===== config.mk =====
export PLATFORM = asap7
export DESIGN_NAME = pipe_stage_hs
export DESIGN_NICKNAME = d
export VERILOG_FILES = /design/src/rtl/pipe_pkg.sv /design/src/rtl/pipe_perf_cnt.sv /design/src/rtl/pipe_stage_hs.sv
export SDC_FILE = /design/constraint.sdc
export NUM_CORES = 1
export LEC_CHECK = 0
export BUFFER_PORTS_ARGS = -buffer_cell BUFx3_ASAP7_75t_R
export CAP_MARGIN = 20
export CELL_PAD_IN_SITES_DETAIL_PLACEMENT = 1
export CELL_PAD_IN_SITES_GLOBAL_PLACEMENT = 2
export CORE_MARGIN = 1.2
export CORE_UTILIZATION = 30
export CORNER = TC
export CTS_CLUSTER_DIAMETER = 40
export DETAILED_ROUTE_END_ITERATION = 10
export PLACE_DENSITY = 0.79
export SLEW_MARGIN = 20
export SYNTH_ARGS = -nofsm -noshare
export SYNTH_HDL_FRONTEND = slang
export SYNTH_SLANG_ARGS = --single-unit

===== constraint.sdc =====
# times in ps, capacitances in fF
create_clock -name clk -period 360 [get_ports clk]
set_input_delay 72 -clock clk [delete_from_list [all_inputs] [get_ports clk]]
set_output_delay 72 -clock clk [all_outputs]
set_load 2 [all_outputs]

===== src/rtl/pipe_pkg.sv =====
// Shared pipeline-stage definitions: handshake state encoding, per-boundary
// payload widths and the EX/MEM field layout used by the instantiating stages.
package pipe_pkg;

   // Occupancy of a handshake stage: nothing held, main register only, main + skid
   typedef enum logic [1:0] {
      ST_EMPTY = 2'd0,
      ST_BUSY  = 2'd1,
      ST_FULL  = 2'd2
   } state_t;

   // Architectural field widths
   localparam int unsigned PC_W     = 32;
   localparam int unsigned RESULT_W = 32;
   localparam int unsigned INSTR_W  = 32;
   localparam int unsigned REG_W    = 5;
   localparam int unsigned MSG_W    = 4;
   localparam int unsigned CTL_W    = 5;

   // Payload width per pipeline boundary
   localparam int unsigned IF_ID_PAYLOAD_W  = PC_W + INSTR_W;
   localparam int unsigned ID_EX_PAYLOAD_W  = PC_W + 2 * RESULT_W + 3 * REG_W + CTL_W;
   localparam int unsigned EX_MEM_PAYLOAD_W = PC_W + RESULT_W + 3 * REG_W + MSG_W + CTL_W;
   localparam int unsigned MEM_WB_PAYLOAD_W = RESULT_W + REG_W + CTL_W;

   // EX/MEM payload field offsets (LSB position), ctl in the low bits, pc on top
   localparam int unsigned EX_MEM_CTL_OFS    = 0;
   localparam int unsigned EX_MEM_MSG_OFS    = EX_MEM_CTL_OFS + CTL_W;
   localparam int unsigned EX_MEM_RD_OFS     = EX_MEM_MSG_OFS + MSG_W;
   localparam int unsigned EX_MEM_RS2_OFS    = EX_MEM_RD_OFS + REG_W;
   localparam int unsigned EX_MEM_RS1_OFS    = EX_MEM_RS2_OFS + REG_W;
   localparam int unsigned EX_MEM_RESULT_OFS = EX_MEM_RS1_OFS + REG_W;
   localparam int unsigned EX_MEM_PC_OFS     = EX_MEM_RESULT_OFS + RESULT_W;

endpackage : pipe_pkg


===== src/rtl/pipe_perf_cnt.sv =====
// Free-running event counter: increments once per enabled cycle, wraps at 2^CNT_W,
// cleared only by the asynchronous active-low reset.
module pipe_perf_cnt #(
   parameter int unsigned CNT_W = 32
) (
   input  logic             clk,
   input  logic             rst,
   input  logic             i_en,
   output logic [CNT_W-1:0] o_cnt
);

   logic [CNT_W-1:0] r_cnt;

   // Count enabled cycles, natural wrap on overflow
   always_ff @(posedge clk or negedge rst) begin
      if (!rst) begin
         r_cnt <= '0;
      end else if (i_en) begin
         r_cnt <= r_cnt + CNT_W'(1);
      end
   end

   assign o_cnt = r_cnt;

endmodule : pipe_perf_cnt


===== src/rtl/pipe_stage_hs.sv =====
// Valid/ready pipeline stage with a two-entry skid buffer and synchronous flush.
// Full throughput; up_ready comes straight from a flop so no combinational
// ready path crosses stages. dn_data is driven directly by the main register.
// Optional stall/bubble performance counters: define PIPE_STAGE_PERF_EN.
module pipe_stage_hs
   import pipe_pkg::*;
#(
   parameter int unsigned          PAYLOAD_W = EX_MEM_PAYLOAD_W,
   parameter logic [PAYLOAD_W-1:0] RST_VAL   = '0
`ifdef PIPE_STAGE_PERF_EN
   ,
   parameter int unsigned          CNT_W     = 32
`endif
) (
   input  logic                 clk,
   input  logic                 rst,
   input  logic                 flush,
   input  logic                 up_valid,
   output logic                 up_ready,
   input  logic [PAYLOAD_W-1:0] up_data,
   output logic                 dn_valid,
   input  logic                 dn_ready,
   output logic [PAYLOAD_W-1:0] dn_data
`ifdef PIPE_STAGE_PERF_EN
   ,
   output logic [CNT_W-1:0]     cnt_stall,
   output logic [CNT_W-1:0]     cnt_bubble
`endif
);

   state_t                 r_state;
   state_t                 w_state_nxt;
   logic [PAYLOAD_W-1:0]   r_main;
   logic [PAYLOAD_W-1:0]   r_skid;
   logic [PAYLOAD_W-1:0]   w_main_nxt;
   logic [PAYLOAD_W-1:0]   w_skid_nxt;
   logic                   r_dn_valid;
   logic                   r_up_ready;
   logic                   w_dn_valid_nxt;
   logic                   w_up_ready_nxt;
   logic                   w_accept;
   logic                   w_deliver;

   assign w_accept  = up_valid & r_up_ready;
   assign w_deliver = r_dn_valid & dn_ready;

   // State, payload and handshake registers
   always_ff @(posedge clk or negedge rst) begin
      if (!rst) begin
         r_state    <= ST_EMPTY;
         r_main     <= RST_VAL;
         r_skid     <= '0;
         r_dn_valid <= 1'b0;
         r_up_ready <= 1'b1;
      end else begin
         r_state    <= w_state_nxt;
         r_main     <= w_main_nxt;
         r_skid     <= w_skid_nxt;
         r_dn_valid <= w_dn_valid_nxt;
         r_up_ready <= w_up_ready_nxt;
      end
   end

   // Next-state logic; flush overrides every handshake event, M keeps its value
   always_comb begin
      w_state_nxt    = r_state;
      w_main_nxt     = r_main;
      w_skid_nxt     = r_skid;
      w_dn_valid_nxt = r_dn_valid;
      w_up_ready_nxt = r_up_ready;
      if (flush) begin
         w_state_nxt    = ST_EMPTY;
         w_dn_valid_nxt = 1'b0;
         w_up_ready_nxt = 1'b1;
      end else begin
         case (r_state)
            ST_EMPTY: begin
               if (w_accept) begin
                  w_state_nxt    = ST_BUSY;
                  w_main_nxt     = up_data;
                  w_dn_valid_nxt = 1'b1;
               end
            end
            ST_BUSY: begin
               if (w_accept && w_deliver) begin
                  w_main_nxt = up_data;
               end else if (w_accept) begin
                  w_state_nxt    = ST_FULL;
                  w_skid_nxt     = up_data;
                  w_up_ready_nxt = 1'b0;
               end else if (w_deliver) begin
                  w_state_nxt    = ST_EMPTY;
                  w_dn_valid_nxt = 1'b0;
               end
            end
            ST_FULL: begin
               if (w_deliver) begin
                  w_state_nxt    = ST_BUSY;
                  w_main_nxt     = r_skid;
                  w_up_ready_nxt = 1'b1;
               end
            end
            default: begin
               w_state_nxt    = ST_EMPTY;
               w_dn_valid_nxt = 1'b0;
               w_up_ready_nxt = 1'b1;
            end
         endcase
      end
   end

   assign up_ready = r_up_ready;
   assign dn_valid = r_dn_valid;
   assign dn_data  = r_main;

`ifdef PIPE_STAGE_PERF_EN
   logic w_stall_en;
   logic w_bubble_en;

   assign w_stall_en  = r_dn_valid & ~dn_ready;
   assign w_bubble_en = ~r_dn_valid;

   // Cycles where downstream holds off a presented beat
   pipe_perf_cnt #(.CNT_W(CNT_W)) u_cnt_stall (
      .clk   (clk),
      .rst   (rst),
      .i_en  (w_stall_en),
      .o_cnt (cnt_stall)
   );

   // Cycles with nothing presented downstream
   pipe_perf_cnt #(.CNT_W(CNT_W)) u_cnt_bubble (
      .clk   (clk),
      .rst   (rst),
      .i_en  (w_bubble_en),
      .o_cnt (cnt_bubble)
   );
`endif

endmodule : pipe_stage_hs

==> results of run 1 <==
[synthesized netlist by cell type]
cell and n:
DFFASRHQNx1 180, OR4x1 1, AND2x2 2, BUFx3 18
OA21x2 2, BUFx2 66, TIEHIx1 1, BUFx5 1
BUFx4f 4, AND4x1 2, AO21x2 20, AND3x1 89
INVx1 179, AOI21x1 89, OA211x2 91, AND2x4 1
BUFx12f 3, INVx2 4, OAI21x1 3, AO21x1 246
OR5x1 1, OR3x1 2, BUFx4 1, BUFx6f 4
NAND2x1 2
[state kept, by name (all words and copies together), names as in the netlist]
register,count
dn_data,88
r_skid,88
r_state,2
up_ready,1
dn_valid,1
[power by group through the flow]
stage               clock (mW)  sequential [mW]  combinational (mW)
floorplan                    0             1.12               0.881
global placement             0             1.13                1.18
detailed placement           0             1.14                1.19
CTS                      0.667             1.13                1.20
global route             0.686             1.14                1.26
finish                   0.655             1.13                1.18
[through the flow]
stage / total power [mW] / std cells
finish: 2.965 / 1489
global route: 3.086 / 1489
CTS: 2.994 / 1489
detailed placement: 2.335 / 1456
global placement: 2.318 / 1456
floorplan: 2.006 / 1191
[worst max-delay path: cells and delay by family, from the launching register on]
kind | cells | cell delay [ps]
AO/OA/AOI/OAI | 2 | 55
buffers and inverters | 2 | 62
flip-flops | 1 | 75
AND/OR/NAND/NOR | 1 | 45
[what timing repair did]
action	in CTS	in global routing
hold endpoints to repair	17	0
setup buffers	0	0
hold buffers	1	0
[layout make-up]
type | instances | area (um2)
sequential | 180 | 68.23
clock buffer | 24 | 6.546
clock inverter | 8 | 0.7436
multi-input combinational | 551 | 53.99
fill | 2717 | 288.1
tie | 180 | 7.873
timing repair buffer | 205 | 19.11
tap | 158 | 4.607
inverter | 183 | 8.063
[cells by family (layout without fill, tap and decap cells)]
logic type | count (synthesis) | after routing | share of synthesized area, %
other | 1 | 180 | 0.03152
buffers and inverters | 280 | 420 | 11.89
AO/OA/AOI/OAI | 451 | 451 | 32.51
AND/OR/NAND/NOR | 100 | 100 | 6.398
flip-flops | 180 | 180 | 49.17
[placed cells by master, fill, tap and decap left out, drive strengths merged]
cell type / synthesis / routed
OR3: 2 / 2
BUF: 97 / 229
OR4: 1 / 1
AND2: 3 / 3
INV: 183 / 191
NAND2: 2 / 2
OAI21: 3 / 3
AO21: 266 / 266
OA21: 2 / 2
DFFASRHQN: 180 / 180
OA211: 91 / 91
OR5: 1 / 1
AND3: 89 / 89
AOI21: 89 / 89
AND4: 2 / 2
TIEHI: 1 / 180
[worst max path at each step]
stage	end	from	slack (ps)	cells after the start
floorplan	dn_data[0]$_DFFE_PN0P_	r_state[1]$_DFFE_PN0P_	95	7
global placement	dn_data[35]$_DFFE_PN0P_	dn_ready	44	6
detailed placement	dn_data[51]$_DFFE_PN0P_	dn_ready	41	6
CTS	dn_data[87]$_DFFE_PN0P_	r_state[1]$_DFFE_PN0P_	46	5
global route	dn_data[58]$_DFFE_PN0P_	r_state[1]$_DFFE_PN0P_	32	5
finish	r_skid[40]$_DFFE_PN0P_	up_ready$_DFFE_PN1P_	36	5
[per-layer routing]
| metal | up-vias | track usage (%) | share of wire (%) |
|---|---|---|---|
| M5 | 0 | 2.416 | 3.8 |
| M3 | 550 | 16.56 | 49 |
| M2 | 6180 | 18.84 | 40 |
| M1 | 3840 | - | - |
| M4 | 131 | 2.497 | 6.9 |
| M7 | - | 0 | 0 |
| M6 | 0 | 0 | 0 |
==> out/metrics.yaml, run 1 <==
drive_above_1_share_pct: 26.82
gp_congestion: 0.5199
min_path_cells: 2
wl_m4_um: 262
p_sw_uw: 977.8
clockRootBuffer: "BUFx8"
drc: 0
rsz0062_at_grt: "no"
synth_seq_area_share_pct: 49.17
yosys_warnings: 1
initialDrtViolationCount: 277
power.share.clock_pct: 22.1
ant_nets: 0
worstHoldStart: "up_data[48]"
crit_chain: "INVx2, AND4x1, BUFx24, AOI21x1, AO21x1"
synth_top_area_share_pct: 49.17
viasPerCell: 7.187
dpl_cell_area_um2: 161.8
vias: 10701
cp-start-kind: "flip-flop"
slew-limit-headroom_pct: 23.30
whs_endpoint: "r_skid[48]$_DFFE_PN0P_"
finClkSkew_ps: 5.981
clockBufferDepth: 2
htree_levels: 4
critPathMaxFanout: 88
post_drt_wl_per_cell_um: 2.549
power_leakage_nw: 115.7
slew_viol_final: 0
holdWs_ps: 9.923
layout_min_cycle_time_ps: 323.7
grt_pass1_wl_um: 5835
num_rows: 79
grt_pass1_vias: 10326
nNetsFinal: 1411
finalCritPeriodShare_pct: 89.92
cts_tree: "done"
hold_path_class: "in2reg"
worstSetupEndpointType: "flip-flop"
floorplan.io_pins: 183
peakVddDrop_mv: 6.332
synth_area_per_cell_um2: 0.1371
wl_m3_um: 1868
synth.distinct_cells: 25
reg2reg_depth: 5
wl_um: 3795
dr.pass1.iters: 4
m2_length_um: 1520
start_util_pct: 30.35
r2r_end: "r_skid[40]$_DFFE_PN0P_"
cts_buffers: 17
cp_slowest_cell: "DFFASRHQNx1"
fin_util_pct: 37.00
hold_violations: 0
core-area_um2: 457.3
crit_type: "reg2reg"
cts_sinks: 180
p_per_area_nw_per_um2: 17530
yosys.area.top_type: "DFFASRHQNx1"
outcome: "complete, no violations"
max_stage_delay_ps: 75
clock.fmax_mhz: 3089
arrival_ps: 396
post_cts_resized: 0
synthToLayoutAreaGrowth_pct: 21.91
setup_ws_ps: 36.29
switching_share_pct: 32.98
overflow: 0
die_height_um: 23.91
p_seq_share_pct: 38.0
internal_power_mw: 1.987
die_w_um: 23.91
tightest_slew_ps: 245.4
r2r_slack_ps: 36
grt_max_degree: 92
clk_latency_ps: 82
diodes: 0
r2r-start: "up_ready$_DFFE_PN1P_"
fin_tns_setup_ps: 0
grt_usage_pct: 8.233
max-cap-violations: 0
hpwl_um: 2294
io_buffers: 182
syn_inst: 1012
path_clk_slew_ps: 15
fin_area_um2: 169.2
dieArea_um2: 571.5
pre_cts_ws_ps: 41.48
netlist_area_um2: 138.8
crit_required_ps: 432
combPwrFrac_pct: 39.9
finalSetupViolations: 0
synthTopCellsByArea: "DFFASRHQNx1 (49%), AO21x1 (16%), OA211x2 (7.6%), AOI21x1 (7.5%), INVx1 (5.6%)"
ys_ff_latch: 180
Power figures use the tool's default switching activity.
==> run 2, diff against run 1 <==
- ABC_AREA: default -> 1
==> out/metrics.yaml, run 2 <==
syn_inst: 1042
m2_length_um: 1307
synth_area_per_cell_um2: 0.1355
slew-limit-headroom_pct: 56.42
grt_max_degree: 89
crit_required_ps: 418
hpwl_um: 2243
finClkSkew_ps: 8.101
wl_m4_um: 259
initialDrtViolationCount: 188
p_per_area_nw_per_um2: 18130
ant_nets: 0
cts_sinks: 180
synthFlopType: "DFFASRHQNx1"
num_rows: 79
diodes: 0
drive_above_1_share_pct: 23.02
clockRootBuffer: "BUFx8"
vias: 9715
grt_pass1_wl_um: 5114
synth_seq_area_share_pct: 48.34
netlist_area_um2: 141.2
synthToLayoutAreaGrowth_pct: 24.20
ys_ff_latch: 180
peakVddDrop_mv: 6.441
crit_type: "reg2reg"
layout_min_cycle_time_ps: 307.6
nNetsFinal: 1479
wl_um: 3217
clockBufferDepth: 2
critPathMaxFanout: 44
internal_power_mw: 1.975
power.share.clock_pct: 20.5
cp-start-kind: "flip-flop"
cts_buffers: 17
cts_tree: "done"
synth_top_area_share_pct: 48.34
io_buffers: 182
max-cap-violations: 0
die_height_um: 24.09
synthTopCellsByArea: "DFFASRHQNx1 (48%), OAI21x1 (17%), INVx1 (6.8%), NAND2x1 (6.1%), NOR2x1 (5.9%)"
drc: 0
switching_share_pct: 37.85
htree_levels: 4
finalCritPeriodShare_pct: 85.43
hold_violations: 0
viasPerCell: 6.240
power_leakage_nw: 121.8
final_cell_mix: "INVx1 (220), OAI21x1 (204), BUFx3 (196)"
gp_congestion: 0.5236
dr.pass1.iters: 3
combPwrFrac_pct: 44.5
p_sw_mw: 1.203
clk_latency_ps: 82
outcome: "complete, no violations"
r2r_slack_ps: 52
layout_commonest_cell: "INVx1"
grt_pass1_vias: 9454
arrival_ps: 366
rsz0062_at_grt: "no"
grt_usage_pct: 6.965
cts_setup_buffers: 0
synth.distinct_cells: 21
fillerInstances: 2763
fin_tns_setup_ps: 0
yosys.area.top_type: "DFFASRHQNx1"
core-area_um2: 460.7
path_clk_slew_ps: 14
holdWs_ps: 6.640
synthArstFlopShare_pct: 100.0
die_w_um: 24.09
finalSetupViolations: 0
clock.fmax_mhz: 3251
hold_path_class: "in2async"
wl_m3_um: 1524
yosys_warnings: 1
worstSetupEndpointType: "flip-flop"
dieArea_um2: 580.4
tightest_slew_ps: 139.5
floorplan.io_pins: 183
post-synth-top-count-cell: "INVx1"
start_util_pct: 30.64
slew_viol_final: 0
post_drt_wl_per_cell_um: 2.066
synthTopCellsByCount: "INVx1 (221), OAI21x1 (204), DFFASRHQNx1 (180)"
p_seq_share_pct: 35.0
overflow: 0
run 2: cell types whose count changed in the layout (fill, tap and decap cells not counted), sizes merged, moves of 2 or more:
cell   previous run  this run
OA211            91         0
NAND2             2       101
AND3             89         1
OR3               2         0
NOR3              0         2
OAI21             3       204
NOR2              0        97
AOI21            89         3
BUF             229       238
OA21              2        65
AND2              3         0
AO21            266        92
INV             191       234
AND4              2         0
run 2: logic make-up after synthesis:
family / share of synthesized area [%]
compound gates: 27.61
simple gates: 12.79
buf+inv: 11.24
flops: 48.34
other cells: 0.03099
run 2: path summary, 6_finish.rpt:
check,start,end,cells past startpoint
worst min-delay path,rst,r_skid[37]$_DFFE_PN0P_,2
worst max register to register,r_state[0]$_DFFE_PN0P_,dn_data[31]$_DFFE_PN0P_,6
worst max-delay path,r_state[0]$_DFFE_PN0P_,dn_data[31]$_DFFE_PN0P_,6
worst min register to register,r_skid[80]$_DFFE_PN0P_,r_skid[80]$_DFFE_PN0P_,1
min in group clk,up_data[81],r_skid[81]$_DFFE_PN0P_,3
max in group asynchronous,rst,dn_data[9]$_DFFE_PN0P_,3
run 2: layout make-up:
class / instances / area, um2 / share of cell area (%)
multi-input cells: 567 / 57.02 / 32.52
clock inverters: 8 / 0.7582 / 0.4324
repair buffers: 214 / 20.31 / 11.58
flip-flops and latches: 180 / 68.23 / 38.92
well taps: 158 / 4.607 / 2.628
inverters: 226 / 10.00 / 5.705
clock buffers: 24 / 6.517 / 3.717
tie cells: 180 / 7.873 / 4.491
run 2: power by group through the flow:
stage	Combinational (mW)	Sequential (mW)	Clock, mW
floorplan	1.08	1.11	0
global placement	1.42	1.12	0
detailed placement	1.43	1.13	0
CTS	1.44	1.12	0.663
global route	1.50	1.13	0.683
finish	1.41	1.11	0.651
run 2: repair_timing:
item / in CTS / in global routing
hold buffers: 1 / 0
endpoints found under the hold margin: 4 / 0
resized for setup: 0 / 0
setup endpoints to repair: 0 / 0
run 2: stage by stage:
step | worst slack (ps) | power, mW | area [um2] | std cells | util [%]
CTS | 62.25 | 3.217 | 175.3 | 1557 | 38.05
global route | 42.24 | 3.315 | 175.3 | 1557 | 38.05
floorplan | 79.30 | 2.191 | 149.0 | 1221 | -
finish | 52.44 | 3.178 | 175.3 | 1557 | 38.05
detailed placement | 59.81 | 2.559 | 168.0 | 1524 | 36.46
global placement | 61.08 | 2.546 | 168.0 | 1524 | 36.46
run 2: worst max-delay path, cell delays in order (launching register included):
cell and delay (ps):
DFFASRHQNx1 84, NAND2x1 51, BUFx6f 31, BUFx10 29, NOR2x1 22, AO21x1 27
OAI21x1 14
run 2: metal layers:
| layer | share of wire (%) | up-vias | track usage [%] |
|---|---|---|---|
| M1 | - | 3719 | - |
| M2 | 41 | 5491 | 15.43 |
| M3 | 47 | 395 | 13.46 |
| M4 | 8.1 | 110 | 3.087 |
| M5 | 3.9 | 0 | 2.301 |
| M6 | 0 | 0 | 0 |
| M7 | 0 | - | 0 |
==> run 3, diff against run 2 <==
- CTS_BUF_LIST: default -> BUFx4_ASAP7_75t_R
- GPL_TIMING_DRIVEN: default -> 0
==> out/metrics.yaml, run 3 (synthesis gave the netlist of run 2 again) <==
path_common_cell: "BUFx2"
htree_levels: 4
peakVddDrop_mv: 4.306
stdcell_count: 1624
setup_ws_ps: 37.45
fin_area_um2: 176.3
slew_viol_final: 0
dr.pass1.iters: 4
fin_util_pct: 38.26
arrival_ps: 391
rsz0062_at_grt: "no"
p_per_area_nw_per_um2: 16490
pre_cts_ws_ps: 31.87
start_util_pct: 30.64
num_rows: 79
cp-start-kind: "flip-flop"
final_cell_mix: "INVx1 (221), OAI21x1 (204), BUFx3 (195)"
die_height_um: 24.09
outcome: "complete, no violations"
wl_um: 3508
path_clk_slew_ps: 32
clockRootBuffer: "BUFx4"
cts_tree: "done"
io_buffers: 182
gp_congestion: 0.5179
hpwl_um: 2544
grt_pass1_vias: 9926
core-area_um2: 460.7
floorplan.io_pins: 183
clk_latency_ps: 87
vias: 10008
dieArea_um2: 580.4
grt_max_degree: 75
cts_buffers: 17
layout_commonest_cell: "INVx1"
finalCritPeriodShare_pct: 89.60
power_leakage_nw: 119.0
hold_violations: 0
crit_type: "reg2reg"
clock.fmax_mhz: 3100
max_stage_delay_ps: 90
max-cap-violations: 0
tightest_slew_ps: 145.5
fillerInstances: 2852
post_drt_wl_per_cell_um: 2.160
critPathTopFamily: "buffers and inverters"
clockBufferDepth: 2
critPathBufInv: 3
die_w_um: 24.09
nNetsFinal: 1546
synthToLayoutAreaGrowth_pct: 24.86
critPathMaxFanout: 10
viasPerCell: 6.163
initialDrtViolationCount: 140
dp.cells: 1563
crit_required_ps: 428
ant_nets: 0
cts_sinks: 180
hold_path_class: "in2reg"
cp_slowest_cell: "DFFASRHQNx1"
dpl_cell_area_um2: 170.5
finClkSkew_ps: 7.151
worstSetupEndpointType: "flip-flop"
slew-limit-headroom_pct: 54.52
grt_pass1_wl_um: 5471
drive_above_1_share_pct: 26.47
overflow: 0
diodes: 0
crit_chain: "NOR3x1, AND3x1, BUFx2, BUFx3, BUFx2, OA21x2"
finalSetupViolations: 0
finalPower_mw: 2.907
layout_min_cycle_time_ps: 322.6
grt_usage_pct: 7.535
drc: 0
==> run 3: changes by cell type in the layout (fill, tap and decap cells not counted), sizes merged <==
| cell | before | now |
|---|---|---|
| BUF | 238 | 298 |
| CKINVDC | 0 | 2 |
| INV | 234 | 239 |
==> run 3: path summary, 6_finish.rpt <==
check,start,endpoint,slack (ps),cells past startpoint
max,r_state[0]$_DFFE_PN0P_,r_skid[77]$_DFFE_PN0P_,37,6
min reg2reg,r_skid[4]$_DFFE_PN0P_,r_skid[4]$_DFFE_PN0P_,54,1
min in group asynchronous,rst,dn_data[39]$_DFFE_PN0P_,18,3
max in group asynchronous,rst,r_skid[77]$_DFFE_PN0P_,225,4
max reg2reg,r_state[0]$_DFFE_PN0P_,r_skid[77]$_DFFE_PN0P_,37,6
min,up_data[17],r_skid[17]$_DFFE_PN0P_,13,4
==> run 3: metrics by stage <==
stage | hold slack (ps) | TNS (ps)
after floorplan | 45.33 | 0
after global placement | 56.06 | -24.86
after detailed placement | 56.55 | 0
after CTS | 5.782 | 0
after global routing | 0.3543 | 0
final | 12.60 | 0
==> run 3: repair_timing <==
item | in CTS | in global routing
setup buffers | 0 | 0
hold buffers | 27 | 2
gates resized for setup | 0 | 0
endpoints found under the hold margin | 68 | 2
setup endpoints to repair | 0 | 0
==> run 3: power breakdown <==
| part | switching [mW] | total (mW) | internal, mW |
|---|---|---|---|
| registers | 0.102 | 1.10 | 1.00 |
| clock network | 0.243 | 0.352 | 0.110 |
| logic | 0.857 | 1.45 | 0.595 |
| total | 1.20 | 2.91 | 1.71 |
==> run 3: worst reg2reg max path, stage delays in order, from the launching register on <==
cell,delay (ps)
DFFASRHQNx1,90
NOR3x1,38
AND3x1,32
BUFx2,27
BUFx3,36
BUFx2,48
OA21x2,35
==> run 3: cell type report <==
cell class | instances | area, um2 | share of cell area [%]
well taps | 158 | 4.607 | 2.614
plain buffers | 68 | 5.876 | 3.334
multi-input cells | 567 | 57.02 | 32.35
tie cells | 180 | 7.873 | 4.467
clock buffers | 17 | 1.735 | 0.9844
repair buffers | 213 | 19.00 | 10.78
clock inverters | 15 | 1.925 | 1.092
inverters | 226 | 9.987 | 5.666
flip-flops and latches | 180 | 68.23 | 38.71
==> run 3: layer usage <==
metal  wire length [um]  track usage, %
M2                 1408           16.72
M3                 1715           14.97
M4                  257           2.956
M5                  126           2.301
M6                    0               0
M7                    0               0
